## src/rtl/seq_det_pkg.sv

```systemverilog
// Shared definitions for the serial 1011 pattern detector.
// State codes are exported on state_o for debug, so their values are fixed.
package seq_det_pkg;

    localparam int         STATE_W = 3;
    localparam logic [3:0] PATTERN = 4'b1011;

    typedef enum logic [STATE_W-1:0] {
        S_IDLE = 3'd0,
        S_1    = 3'd1,
        S_10   = 3'd2,
        S_101  = 3'd3,
        S_1011 = 3'd4
    } state_t;

endpackage

```

## src/rtl/sat_counter.sv

```systemverilog
// Saturating up-counter with synchronous reset and clear; clear beats increment.
module sat_counter #(
    parameter int W = 8
) (
    input  logic         clk,
    input  logic         rst,
    input  logic         clr,
    input  logic         inc,
    output logic [W-1:0] cnt
);

    localparam logic [W-1:0] CNT_MAX = '1;

    always_ff @(posedge clk) begin
        if (rst) begin
            cnt <= '0;
        end else if (clr) begin
            cnt <= '0;
        end else if (inc && (cnt != CNT_MAX)) begin
            cnt <= cnt + W'(1);
        end
    end

endmodule

```

## src/rtl/seq_detector_1011.sv

```systemverilog
// Serial 1011 detector (MSB first) with registered match pulse and saturating match counter.
//
// state  | meaning
// S_IDLE | no useful prefix seen
// S_1    | last accepted bit is "1"
// S_10   | last accepted bits are "10"
// S_101  | last accepted bits are "101"
// S_1011 | full pattern just completed
module seq_detector_1011
    import seq_det_pkg::*;
#(
    parameter int OVERLAP = 1,
    parameter int CNT_W   = 8
) (
    input  logic               clk,
    input  logic               rst,
    input  logic               din,
    input  logic               din_valid,
    input  logic               cnt_clr,
    output logic               match,
    output logic [CNT_W-1:0]   match_count,
    output logic [STATE_W-1:0] state_o
);

    state_t state_q;
    state_t state_d;
    logic   match_d;
    logic   match_q;

    always_ff @(posedge clk) begin
        if (rst) begin
            state_q <= S_IDLE;
            match_q <= 1'b0;
        end else begin
            state_q <= state_d;
            match_q <= match_d;
        end
    end

    // Illegal codes fall back to S_IDLE even on edges without din_valid.
    always_comb begin
        state_d = state_q;
        case (state_q)
            S_IDLE: if (din_valid) state_d = din ? S_1    : S_IDLE;
            S_1:    if (din_valid) state_d = din ? S_1    : S_10;
            S_10:   if (din_valid) state_d = din ? S_101  : S_IDLE;
            S_101:  if (din_valid) state_d = din ? S_1011 : S_10;
            S_1011: begin
                if (din_valid) begin
                    if (din)               state_d = S_1;
                    else if (OVERLAP != 0) state_d = S_10;
                    else                   state_d = S_IDLE;
                end
            end
            default: state_d = S_IDLE;
        endcase
        match_d = din_valid && (state_d == S_1011);
    end

    sat_counter #(
        .W (CNT_W)
    ) u_match_cnt (
        .clk (clk),
        .rst (rst),
        .clr (cnt_clr),
        .inc (match_d),
        .cnt (match_count)
    );

    assign match   = match_q;
    assign state_o = state_q;

endmodule
```

## config.mk

```make
export PLATFORM = asap7
export DESIGN_NAME = seq_detector_1011
export DESIGN_NICKNAME = d
export VERILOG_FILES = /design/src/rtl/seq_det_pkg.sv /design/src/rtl/sat_counter.sv /design/src/rtl/seq_detector_1011.sv
export SDC_FILE = /design/constraint.sdc
export NUM_CORES = 1
export LEC_CHECK = 0
export BUFFER_PORTS_ARGS = -buffer_cell BUFx2_ASAP7_75t_R
export CAP_MARGIN = 0
export CORE_AREA = 1.5 1.5 6.1 6.3
export CORNER = TC
export DETAILED_ROUTE_END_ITERATION = 6
export DIE_AREA = 0 0 7.6 7.8
export GPL_ROUTABILITY_DRIVEN = 0
export PLACE_DENSITY = 0.69
export SKIP_LAST_GASP = 1
export SYNTH_ARGS = -nofsm -noshare
export SYNTH_HDL_FRONTEND = slang
export SYNTH_SLANG_ARGS = --single-unit
```

## constraint.sdc

```tcl
# times in ps, capacitances in fF
create_clock -name clk -period 250 [get_ports clk]
set_input_delay 50 -clock clk [delete_from_list [all_inputs] [get_ports clk]]
set_output_delay 50 -clock clk [all_outputs]
set_load 5 [all_outputs]
```

## asap7_excerpts/config.mk

```make
# Some lines of asap7/config.mk
# The design's config.mk overrides what is set with ?=.
export DONT_USE_CELLS          = *x1p*_ASAP7* *xp*_ASAP7*
export DONT_USE_CELLS          += SDF* ICG*
export IO_PLACER_H             ?= M4
export IO_PLACER_V             ?= M5
export MIN_ROUTING_LAYER       ?= M2
export MIN_CLK_ROUTING_LAYER   ?= M4
export MAX_ROUTING_LAYER       ?= M7
```

## asap7_excerpts/tech.lef

```lef
# Some lines of asap7/lef/asap7_tech_1x_201209.lef
LAYER M2
  TYPE ROUTING ;
  DIRECTION HORIZONTAL ;
  WIDTH 0.018 ;
  PITCH 0.045 0.036 ;
END M2
LAYER M3
  TYPE ROUTING ;
  DIRECTION VERTICAL ;
  PITCH 0.036 ;
  WIDTH 0.018 ;
END M3
LAYER M4
  TYPE ROUTING ;
  DIRECTION HORIZONTAL ;
  PITCH 0.048 ;
  WIDTH 0.024 ;
END M4
LAYER M5
  TYPE ROUTING ;
  DIRECTION VERTICAL ;
  PITCH 0.048 ;
  WIDTH 0.024 ;
END M5
LAYER M6
  TYPE ROUTING ;
  DIRECTION HORIZONTAL ;
  PITCH 0.064 ;
  WIDTH 0.032 ;
END M6
LAYER M7
  TYPE ROUTING ;
  DIRECTION VERTICAL ;
  PITCH 0.064 ;
  WIDTH 0.032 ;
  TYPE ROUTING ;
  DIRECTION VERTICAL ;
END M7
# Some lines of asap7/lef/asap7sc7p5t_28_R_1x_220121a.lef
SITE asap7sc7p5t
  CLASS CORE ;
  SIZE 0.054 BY 0.270 ;
END asap7sc7p5t
```

## asap7_excerpts/setRC.tcl

```tcl
# Some lines of asap7/setRC.tcl
# Resistance in kohm and capacitance in fF, per um of wire. Final timing uses extracted values instead.
set_layer_rc -layer M2 -resistance 4.62311E-02 -capacitance 1.84542E-01
set_layer_rc -layer M3 -resistance 3.63251E-02 -capacitance 1.53955E-01
set_layer_rc -layer M4 -resistance 2.03083E-02 -capacitance 1.89434E-01
set_layer_rc -layer M5 -resistance 1.93005E-02 -capacitance 1.71593E-01
set_layer_rc -layer M6 -resistance 1.18619E-02 -capacitance 1.76146E-01
set_layer_rc -layer M7 -resistance 1.25311E-02 -capacitance 1.47030E-01
set_wire_rc -signal -resistance 3.23151E-02 -capacitance 1.73323E-01
set_wire_rc -clock -resistance 5.13971E-02 -capacitance 1.44549E-01
```

## asap7_excerpts/cells.lib

```liberty
/* Parts of the Liberty data used for synthesis and timing (excerpt, values as in the source). It
   holds, for a selection of cell families, the type with the most instances after synthesis of the
   first run. It also covers part of the worst setup path after layout of the first run. Delay
   tables are given for some arcs of that path, cut to the rows and columns near its slews and
   loads. Further tables are examples, with their first few index points only. Units and nominal
   conditions, the same in each file, are given once. Other cells, attributes and tables are
   omitted. */
/* asap7/lib/NLDM/asap7sc7p5t_INVBUF_RVT_TT_nldm_220122.lib.gz */
library (asap7sc7p5t_INVBUF_RVT_TT_nldm_211120) {
  delay_model : table_lookup;
  capacitive_load_unit (1,ff);
  leakage_power_unit : "1pW";
  time_unit : "1ps";
  voltage_unit : "1V";
  nom_temperature : 25;
  nom_voltage : 0.7;
  operating_conditions (PVT_0P7V_25C) {
    process : 1;
    temperature : 25;
    voltage : 0.7;
  }
  lu_table_template (delay_template_7x7_x1) {
    variable_1 : input_net_transition;
    variable_2 : total_output_net_capacitance;
  }
  cell (BUFx3_ASAP7_75t_R) {
    area : 0.08748;
    pin (Y) {
      direction : output;
      function : "A";
      max_capacitance : 92.16;
      timing () {
        related_pin : "A";
        timing_sense : positive_unate;
        timing_type : combinational;
        cell_fall (delay_template_7x7_x1) {
          index_1 ("20, 40");
          index_2 ("2.88, 5.76, 11.52, 23.04");
          values ( \
            "24.2364, 27.9728, 34.4761, 47.1618", \
            "30.5576, 34.4179, 41.1153, 53.6814" \
          );
        }
      }
    }
    pin (A) {
      direction : input;
      capacitance : 0.62959;
      rise_capacitance : 0.62959;
      fall_capacitance : 0.629566;
    }
  }
  cell (INVx1_ASAP7_75t_R) {
    area : 0.04374;
    leakage_power () {
      value : 51.1588;
    }
    pin (Y) {
      direction : output;
      function : "!A";
      max_capacitance : 46.08;
    }
    pin (A) {
      direction : input;
      capacitance : 0.619928;
      rise_capacitance : 0.619928;
      fall_capacitance : 0.619647;
    }
  }
  cell (INVx4_ASAP7_75t_R) {
    area : 0.08748;
    pin (Y) {
      direction : output;
      function : "!A";
      max_capacitance : 184.32;
      timing () {
        related_pin : "A";
        timing_sense : negative_unate;
        timing_type : combinational;
        cell_fall (delay_template_7x7_x1) {
          index_1 ("20, 40");
          index_2 ("2.88, 5.76, 11.52");
          values ( \
            "9.68742, 13.0611, 18.2537", \
            "12.6876, 17.405, 24.3913" \
          );
        }
      }
    }
    pin (A) {
      direction : input;
      capacitance : 2.33645;
      rise_capacitance : 2.3361;
      fall_capacitance : 2.33645;
    }
  }
}
/* asap7/lib/NLDM/asap7sc7p5t_SEQ_RVT_TT_nldm_220123.lib */
library (asap7sc7p5t_SEQ_RVT_TT_nldm_220123) {
  lu_table_template (delay_template_7x7) {
    variable_1 : input_net_transition;
    variable_2 : total_output_net_capacitance;
  }
  power_lut_template (passive_power_template_7x1) {
    variable_1 : input_transition_time;
  }
  cell (DFFHQNx1_ASAP7_75t_R) {
    area : 0.2916;
    leakage_power () {
      value : 229.737;
    }
    pin (QN) {
      direction : output;
      function : "IQN";
      max_capacitance : 46.08;
      timing () {
        related_pin : "CLK";
        timing_sense : non_unate;
        timing_type : rising_edge;
        cell_rise (delay_template_7x7) {
          index_1 ("20, 40");
          index_2 ("2.88, 5.76");
          values ( \
            "64.6866, 77.9935", \
            "70.0953, 83.3979" \
          );
        }
      }
    }
    pin (CLK) {
      direction : input;
      capacitance : 0.474736;
      rise_capacitance : 0.474467;
      fall_capacitance : 0.474736;
      internal_power () {
        when : "(!D * !QN)";
        fall_power (passive_power_template_7x1) {
          index_1 ("5, 10");
          values ( \
            "0.573837, 0.570405" \
          );
        }
      }
    }
    pin (D) {
      direction : input;
      capacitance : 0.558822;
      rise_capacitance : 0.558822;
      fall_capacitance : 0.555706;
    }
    ff (IQN,IQNN) {
      clocked_on : "CLK";
      next_state : "!D";
    }
  }
}
/* asap7/lib/NLDM/asap7sc7p5t_SIMPLE_RVT_TT_nldm_211120.lib.gz */
library (asap7sc7p5t_SIMPLE_RVT_TT_nldm_211120) {
  lu_table_template (delay_template_7x7_x1) {
    variable_1 : input_net_transition;
    variable_2 : total_output_net_capacitance;
  }
  power_lut_template (power_template_7x7_x1) {
    variable_1 : input_transition_time;
    variable_2 : total_output_net_capacitance;
  }
  cell (AND3x2_ASAP7_75t_R) {
    area : 0.10206;
    pin (Y) {
      direction : output;
      function : "(A * B * C)";
      max_capacitance : 92.16;
      timing () {
        related_pin : "C";
        timing_sense : positive_unate;
        timing_type : combinational;
        cell_fall (delay_template_7x7_x1) {
          index_1 ("10, 20");
          index_2 ("1.44, 2.88, 5.76");
          values ( \
            "19.4887, 22.4499, 27.6048", \
            "23.2296, 26.1804, 31.3764" \
          );
        }
      }
    }
    pin (A) {
      direction : input;
      capacitance : 0.590458;
      rise_capacitance : 0.589166;
      fall_capacitance : 0.590458;
    }
    pin (B) {
      direction : input;
      capacitance : 0.550805;
      rise_capacitance : 0.550805;
      fall_capacitance : 0.539369;
    }
    pin (C) {
      direction : input;
      capacitance : 0.584114;
      rise_capacitance : 0.584114;
      fall_capacitance : 0.571866;
    }
  }
  cell (OR3x1_ASAP7_75t_R) {
    area : 0.08748;
    leakage_power () {
      value : 98.7865;
    }
    pin (Y) {
      direction : output;
      function : "(A) + (B) + (C)";
      max_capacitance : 46.08;
      internal_power () {
        related_pin : "C";
        rise_power (power_template_7x7_x1) {
          index_1 ("5, 10");
          index_2 ("0.72, 1.44, 2.88");
          values ( \
            "0.0965984, 0.10064, 0.104127", \
            "0.0930368, 0.0970033, 0.101123" \
          );
        }
      }
    }
    pin (A) {
      direction : input;
      capacitance : 0.591509;
      rise_capacitance : 0.591509;
      fall_capacitance : 0.589412;
    }
    pin (B) {
      direction : input;
      capacitance : 0.553062;
      rise_capacitance : 0.541743;
      fall_capacitance : 0.553062;
    }
    pin (C) {
      direction : input;
      capacitance : 0.553348;
      rise_capacitance : 0.540973;
      fall_capacitance : 0.553348;
    }
  }
  cell (OR4x1_ASAP7_75t_R) {
    area : 0.10206;
    pin (Y) {
      direction : output;
      function : "(A) + (B) + (C) + (D)";
      max_capacitance : 46.08;
      timing () {
        related_pin : "C";
        timing_sense : positive_unate;
        timing_type : combinational;
        cell_fall (delay_template_7x7_x1) {
          index_1 ("10, 20");
          index_2 ("0.72, 1.44, 2.88");
          values ( \
            "37.0221, 41.0928, 47.6996", \
            "39.0437, 43.1296, 49.7185" \
          );
        }
      }
    }
    pin (A) {
      direction : input;
      capacitance : 0.596175;
      rise_capacitance : 0.596175;
      fall_capacitance : 0.592498;
    }
    pin (B) {
      direction : input;
      capacitance : 0.551855;
      rise_capacitance : 0.541074;
      fall_capacitance : 0.551855;
    }
    pin (C) {
      direction : input;
      capacitance : 0.547777;
      rise_capacitance : 0.537029;
      fall_capacitance : 0.547777;
    }
    pin (D) {
      direction : input;
      capacitance : 0.567232;
      rise_capacitance : 0.554792;
      fall_capacitance : 0.567232;
    }
  }
}
```

# Cells and area after synthesis of the first run, for the excerpt's cell types
[synth_cell_usage]
columns = ["cell_type", "count", "total_area_um2"]
rows = [
  ["DFFHQNx1", 12, 3.499],
  ["INVx1", 12, 0.525],
  ["OR3x1", 8, 0.700],
  ["OR4x1", 3, 0.306],
  ["AND3x2", 2, 0.204],
  ["INVx4", 1, 0.087],
  ["types not in the excerpt (16)", 42, 4.214],
  ["all cells", 80, 9.535],
]

# Slew, load and delay along the final worst setup path of the first run
# Extracted parasitics: loads include the wires, and delays are computed at the effective capacitance, not at the whole load.
[layout_launch]
path_type = "flip-flop to flip-flop"
launch_clock_arrival_ps = 40.0
[layout_arcs]
columns = ["cell_type", "arc", "edge_in_out", "input_wire_delay_ps", "input_slew_ps", "load_fF", "arc_delay_ps"]
rows = [
  ["DFFHQNx1", "CLK -> QN", "rise -> rise", 0.0, 21.1, 3.11, 65.9],
  ["INVx4", "A -> Y", "rise -> fall", 0.3, 39.6, 2.63, 12.1],
  ["OR5x1", "B -> Y", "fall -> fall", 0.3, 13.4, 3.30, 55.4],
  ["BUFx3", "A -> Y", "fall -> fall", 0.2, 35.5, 6.09, 33.1],
  ["OR4x1", "C -> Y", "fall -> fall", 0.7, 19.6, 0.60, 38.3],
  ["AND3x2", "C -> Y", "fall -> fall", 0.0, 12.9, 0.61, 18.9],
]
[layout_path_end]
arrival_time_ps = 265.3
t_required_ps = 287.6
path_slack_ps = 22.4

==> results.md, run 1 <==
- Warnings, synthesis: 1
- Reg2reg start: state_o[2]
- Worst Path Required: 288 ps
- Sequential area share after synthesis: 36.7%
- Post-cts sizing count: 0
- IO Pins: 17
- Critical-path maximum fanout: 7
- Final WL: 184 um
- WHS Path Cells: 3
- Relative slew margins: 82.1%
- Maximum VDD drop: 0.00269 V
- Setup bufs post-CTS: 0
- Critical path arrival: 265 ps
- Nets: 111
- Fillers: 114
- Remaining antenna violation count after routing: 0
- Final Hold Vio Count: 0
- Num Clock Sinks: 12
- Hold buffer count at CTS: 0
- CTS Buf Count: 3
- CTS H-Tree Depth: 1
- CTS tree: built
- Crit-path slowest cell: DFFHQNx1
- Fin util: 59.0%
- CP bufs+invs: 2
- Setup Slack @ Placement: 13.1 ps
- Core area: 20.8 um^2
- Least-Margin Pin Slew: 57.2 ps
- Synth top area cells: DFFHQNx1, OR3x1, AND3x1
- Final Cycle Share: 91.1%
- Status: finished, final reports clean
- Critical path's top delay family: simple AND/OR/NAND/NOR gates
- CTS Buffer Depth: 2
- Final worst slack: 22.4 ps
- Max-slew violations: 0
- RSZ-0062 raised after global routing: no
- Vias: 763
- Die area: 59.3 um^2
- Clk_skew: 2.26 ps
- Die height: 7.80 um
- #FFs+latches synth: 12
- IO Port Bufs: 16
- Ys async rst share: 0%
- Fin Hold WS: 36.4 ps
- Slowest stage delay, CP: 66 ps
- Largest net degree at the start of global routing: 8
- Share of the synthesized area in the top cell type: 36.7%
- Die span in x: 7.60 um
- Routed length per instance: 1.33 um
- Gr ovfl total: 0
- CP Launch Type: flop
- Yosys top cell by area: DFFHQNx1
- Max Freq: 4.39 GHz
- Vias in the first global route: 762
- Leak Pwr: 11.7 nW
- Clock slew at reported path FFs: 21 ps
- Pwr Density: 7900 nW/um^2
- DR pass1 iterations: 2
- Kind of critical path: flop to flop
- Critical Path End Type: flop
- Maxcap violations: 0
- Minimum clock period: 228 ps
- Layout cell share with drive strength beyond 1: 40.4%
- HPWL after detailed placement: 146 um
- Hold WC Path Type: input port to flop
- Starting Density: 45.8%
- Critical-path cell list: INVx4 > OR5x1 > BUFx3 > OR4x1 > AND3x2
- Setup Viol. Count Final: 0
- Stages on the worst setup path: 5
- Reg2Reg Depth: 5
- Syn Area/Cell: 0.119 um^2
- Root Driver: BUFx2
- CP startpoint: state_o[2]
- Vias per cell: 5.53
- Antenna diodes: 0
- Syn Nets: 85
- Total GRT Usage: 4.25%
- Yosys cell types: 22
- Main synth FF type: DFFHQNx1
- Cells after Synth: 80
- Sum Neg Setup Slack: 0 ps
- First-pass GRT wire length: 323 um
- Site row count: 17
- Clk Latency, worst-skew pair: 40 ps
- Detailed Route Iter0 Violations: 2
- DRC viols: 0
- Synth Cell Area: 9.54 um^2
- Hold path start: cnt_clr
- Post-synth top cells: DFFHQNx1, INVx1, OR3x1
- Area Growth Syn to Fin: 28.9%
[cell usage in the layout (no fill, tap or decap), types with 4 or more instances in the layout]
cell,n
BUFx2,19
INVx1,12
DFFHQNx1,12
OR3x1,8
AND3x1,7
OA21x2,6
BUFx3,6
NOR2x1,4
OAI21x1,4
[worst min-delay path: cells and delay by family]
family	cells	cell delay [ps]
AND/OR/NAND/NOR	1	17
buffers and inverters	1	15
AO/OA/AOI/OAI	1	9
[layer usage]
layer | track usage (%) | routed length (um) | vias to the layer above
M1 | - | - | 329
M2 | 10.1 | 84 | 390
M3 | 6.87 | 74 | 32
M4 | 1.65 | 14 | 12
M5 | 2.46 | 11 | 0
M6 | 0 | 0 | 0
M7 | 0 | 0 | -
[state kept, by name, summed over array words and instances (netlist names)]
signal / flops
u_match_cnt.cnt: 8
state_o: 3
match: 1
[worst paths after layout]
check | to | slack, ps
setup / recovery | u_match_cnt.cnt[2] | 22
hold / removal | u_match_cnt.cnt[5] | 36
setup reg to reg | u_match_cnt.cnt[2] | 22
hold reg to reg | u_match_cnt.cnt[7] | 62
[power breakdown]
part           internal (mW)  switching, mW
sequential            0.0573       0.000722
combinational        0.00420        0.00512
clock                 0.0124         0.0174
[logic make-up (layout without fill, tap and decap cells)]
group,after synthesis,count (layout),share of synthesized area (%)
flops,12,12,36.7
compound gates,16,16,18.3
simple gates,35,35,35.2
buf+inv,17,41,9.79
[area by class of cell]
| cell class | instances | area, um^2 | share of cell area [%] |
|---|---|---|---|
| Sequential cell | 12 | 3.50 | 28.5 |
| Inverter | 16 | 0.787 | 6.41 |
| Multi-Input combinational cell | 51 | 5.10 | 41.5 |
| Timing Repair Buffer | 22 | 1.69 | 13.8 |
| Clock buffer | 3 | 0.219 | 1.78 |
| Tap cell | 34 | 0.991 | 8.07 |
[per-stage QoR]
stage	total power, mW	instances	instance area [um^2]
4_1_cts	0.0978	138	12.3
3_5_place_dp	0.0696	135	12.1
3_3_place_gp	0.0696	135	12.1
6_report	0.0971	138	12.3
5_1_grt	0.0997	138	12.3
2_1_floorplan	0.0658	80	9.54
Power figures use the tool's default switching activity.
==> inputs of run 2 (changes only) <==
CORE_AREA = 1.5 1.5 5.8 6   (was 1.5 1.5 6.1 6.3)
DIE_AREA = 0 0 7.3 7.5   (was 0 0 7.6 7.8)
PLACE_DENSITY = 0.71   (was 0.69)
SYNTH_HIERARCHICAL = 1   (was default)
SYNTH_MINIMUM_KEEP_SIZE = 0   (was default)
==> run 2 against run 1 <==
Compared with the run above:
- the flow now finishes with violations (negative setup slack)
- global-route usage rose by 0.15 points
- worst setup slack got worse by 35 ps
- via count rose by 2.4%
- maximum frequency fell by 13%
- final cell count rose by 1.4%
- sequential share of layout area fell by 0.50 points
- routed wire length fell by 2.7%
- non-clock buffer count rose by 13
- register-to-register slack got worse by 35 ps
- die area fell by 7.6%
- critical path depth rose by 3
- critical path type unchanged
==> results.md, run 2 <==
- Critical path's top delay family: simple AND/OR/NAND/NOR gates
- Syn Nets: 75 (-12%)
- Sequential area share after synthesis: 41.1% (+4.4 points)
- Total GRT Usage: 4.41% (+0.15 points)
- Pwr Density: 7830 nW/um^2 (-0.93%)
- Post-cts sizing count: 0 (unchanged)
- Most flops, register: u_match_cnt/cnt
- DR pass1 iterations: 2 (unchanged)
- CP Launch Type: flop
- Critical-path cell list: INVx4 > OR5x1 > INVx2 > INVx2 > OR4x1 > BUFx3 > OAI21x1 > AND3x1
- Max-slew violations: 0 (unchanged)
- IO Port Bufs: 16 (unchanged)
- CTS Buffer Depth: 2 (unchanged)
- Kind of critical path: flop to flop
- Detailed Route Iter0 Violations: 16 (+14)
- Setup Slack @ Placement: -34.8 ps (-47.9 ps)
- Final Hold Vio Count: 0 (unchanged)
- Post-synth top cells: INVx1, DFFHQNx1, AND3x1, OA21x2, OR3x1
- Switching power: 0.0229 mW (-1.5%)
- Most frequent cells in the layout: BUFx2, BUFx3, INVx1
- Largest net degree at the start of global routing: 9 (+1)
- Fin util: 67.9% (+8.8 points)
- Routed length per instance: 1.28 um (-4.1%)
- Slowest stage delay, CP: 65 ps (about the same)
- Combinational fraction of design power: 11.1% (+1.5 points)
- Final worst slack: -12.6 ps (-35.0 ps)
- Worst Path Required: 280 ps (-8 ps)
- Final WL: 179 um (-2.7%)
- HPWL after detailed placement: 143 um (-2.4%)
- Die span in x: 7.30 um (-3.9%)
- Vias per cell: 5.58 (+0.90%)
- Yosys top cell by area: DFFHQNx1
- CTS H-Tree Depth: 1 (unchanged)
- Least-Margin Pin Slew: 70.3 ps (+13.1 ps)
- RSZ-0062 raised after global routing: yes
- Largest register FFs: 8 (unchanged)
- Area Growth Syn to Fin: 46.9%
- #FFs+latches synth: 12 (unchanged)
- Die area: 54.8 um^2 (-7.6%)
- Nets: 115 (+3.6%)
- Main synth FF type: DFFHQNx1
- Minimum clock period: 263 ps (+35.0 ps)
- Warnings, synthesis: 33 (+32)
- Vias in the first global route: 720 (-5.5%)
- Maxcap violations: 0 (unchanged)
- Site row count: 16 (-1)
- Remaining antenna violation count after routing: 0 (unchanged)
- Status: finished with violations
- Layout cell share with drive strength beyond 1: 50.0% (+9.6 points)
- Starting Density: 46.2% (+0.41 points)
- CTS tree: built
- Cell Int Power: 0.0750 mW (+1.6%)
- Clk Latency, worst-skew pair: 40 ps (about the same)
- Die height: 7.50 um (-3.8%)
- Syn Area/Cell: 0.122 um^2 (+2.1%)
- Core area: 18.4 um^2 (-11%)
- Clock power share: 30.1% (-0.6 points)
- Flop pwr share: 58.8% (-0.9 points)
- Worst path most repeated cell: INVx2
- Clock slew at reported path FFs: 20 ps (about the same)
- Max Freq: 3.81 GHz (-13%)
- Num Clock Sinks: 12 (unchanged)
- Total power: 0.0980 mW (+0.84%)
- Leak Pwr: 13.4 nW (+15%)
- Cells after Synth: 70 (-13%)
- Ys async rst share: 0% (unchanged)
- Failing checks: negative setup slack
- Synth top area cells: DFFHQNx1, INVx1, OA21x2
- Net Sw Frac: 23.4% (-0.55 points)
- Critical-path maximum fanout: 4 (-3)
- IO Pins: 17 (unchanged)
- Root Driver: BUFx2
- Relative slew margins: 78.0% (-4.1 points)
- Crit-path slowest cell: DFFHQNx1
- Maximum VDD drop: 0.00370 V (+38%)
- CP bufs+invs: 4 (+2)
- Antenna diodes: 0 (unchanged)
- Synth Cell Area: 8.52 um^2 (-11%)
- Final Cycle Share: 105% (+14 points)
- Gr ovfl total: 0 (unchanged)
- Clk_skew: 2.97 ps (+0.712 ps)
- Share of the synthesized area in the top cell type: 41.1% (+4.4 points)
- DRC viols: 0 (unchanged)
- Most common cell in the synthesized netlist: INVx1
- CTS Buf Count: 3 (unchanged)
- Critical Path End Type: flop
- Setup Viol. Count Final: 5 (+5)
- Yosys cell types: 18 (-18%)
- First-pass GRT wire length: 310 um (-4.0%)
- Critical path arrival: 292 ps (+27 ps)
- Vias: 781 (+2.4%)
- Hold WC Path Type: input port to flop
[run 2: power groups by stage]
| stage | Combinational, mW | Clock [mW] | Sequential (mW) |
|---|---|---|---|
| after floorplan | 0.00512 | 0 | 0.0603 |
| after global placement | 0.0108 | 0 | 0.0598 |
| after detailed placement | 0.0108 | 0 | 0.0598 |
| after CTS | 0.0109 | 0.0296 | 0.0576 |
| after global routing | 0.0114 | 0.0317 | 0.0575 |
| final | 0.0109 | 0.0295 | 0.0576 |
[run 2: worst paths after layout]
kind	from	end	slack, ps	depth (start not counted)
worst max register to register	state_o[2]	u_match_cnt/cnt[5]	-13	8
worst min register to register	u_match_cnt/cnt[7]	u_match_cnt/cnt[7]	62	1
worst min-delay path	cnt_clr	u_match_cnt/cnt[7]	22	2
worst max-delay path	state_o[2]	u_match_cnt/cnt[5]	-13	8
[run 2: area by class of cell]
| cell class | count | area (um^2) |
|---|---|---|
| Multi-Input combinational cell | 41 | 4.20 |
| Inverter | 17 | 0.831 |
| Sequential cell | 12 | 3.50 |
| Tap cell | 32 | 0.933 |
| Clock buffer | 3 | 0.219 |
| Timing Repair Buffer | 35 | 2.83 |
| Fill cell | 112 | 5.92 |
[run 2: repair_timing]
item | CTS | global route
pin swaps | 4 | 3
setup buffers | 2 | 2
endpoints found under the setup margin | 5 | 6
hold buffers | 0 | 0
[run 2: stage by stage]
stage / TNS [ps] / instance area [um^2] / instances / hold WS, ps
after global routing: -67.9 / 12.5 / 140 / 21.1
after detailed placement: -117 / 11.9 / 133 / 62.8
after CTS: -36.6 / 12.3 / 138 / 21.8
final: -32.5 / 12.5 / 140 / 21.6
after floorplan: -189 / 8.53 / 70 / 45.7
after global placement: -107 / 11.9 / 133 / 61.8
[run 2: cell families (layout without fill, tap and decap cells)]
family,count (synthesis),count (layout),synth area share (%)
buffers and inverters,17,55,9.59
DFF,12,12,41.1
and+or+nand+nor,23,23,25.3
AOI/OAI and AO/OA,18,18,24.0
[run 2: metal layers]
layer | GRT usage, % | vias up | wire [um]
M7 | 0 | - | 0
M6 | 0 | 0 | 0
M5 | 1.59 | 0 | 8
M4 | 2.85 | 10 | 15
M3 | 7.09 | 40 | 77
M2 | 10.4 | 411 | 79
M1 | - | 320 | -
[run 2: worst register-to-register path: stages (launching register included)]
cell      delay [ps]
DFFHQNx1          65
INVx4             10
OR5x1             49
INVx2             14
INVx2             11
OR4x1             40
BUFx3             25
OAI21x1           12
AND3x1            27
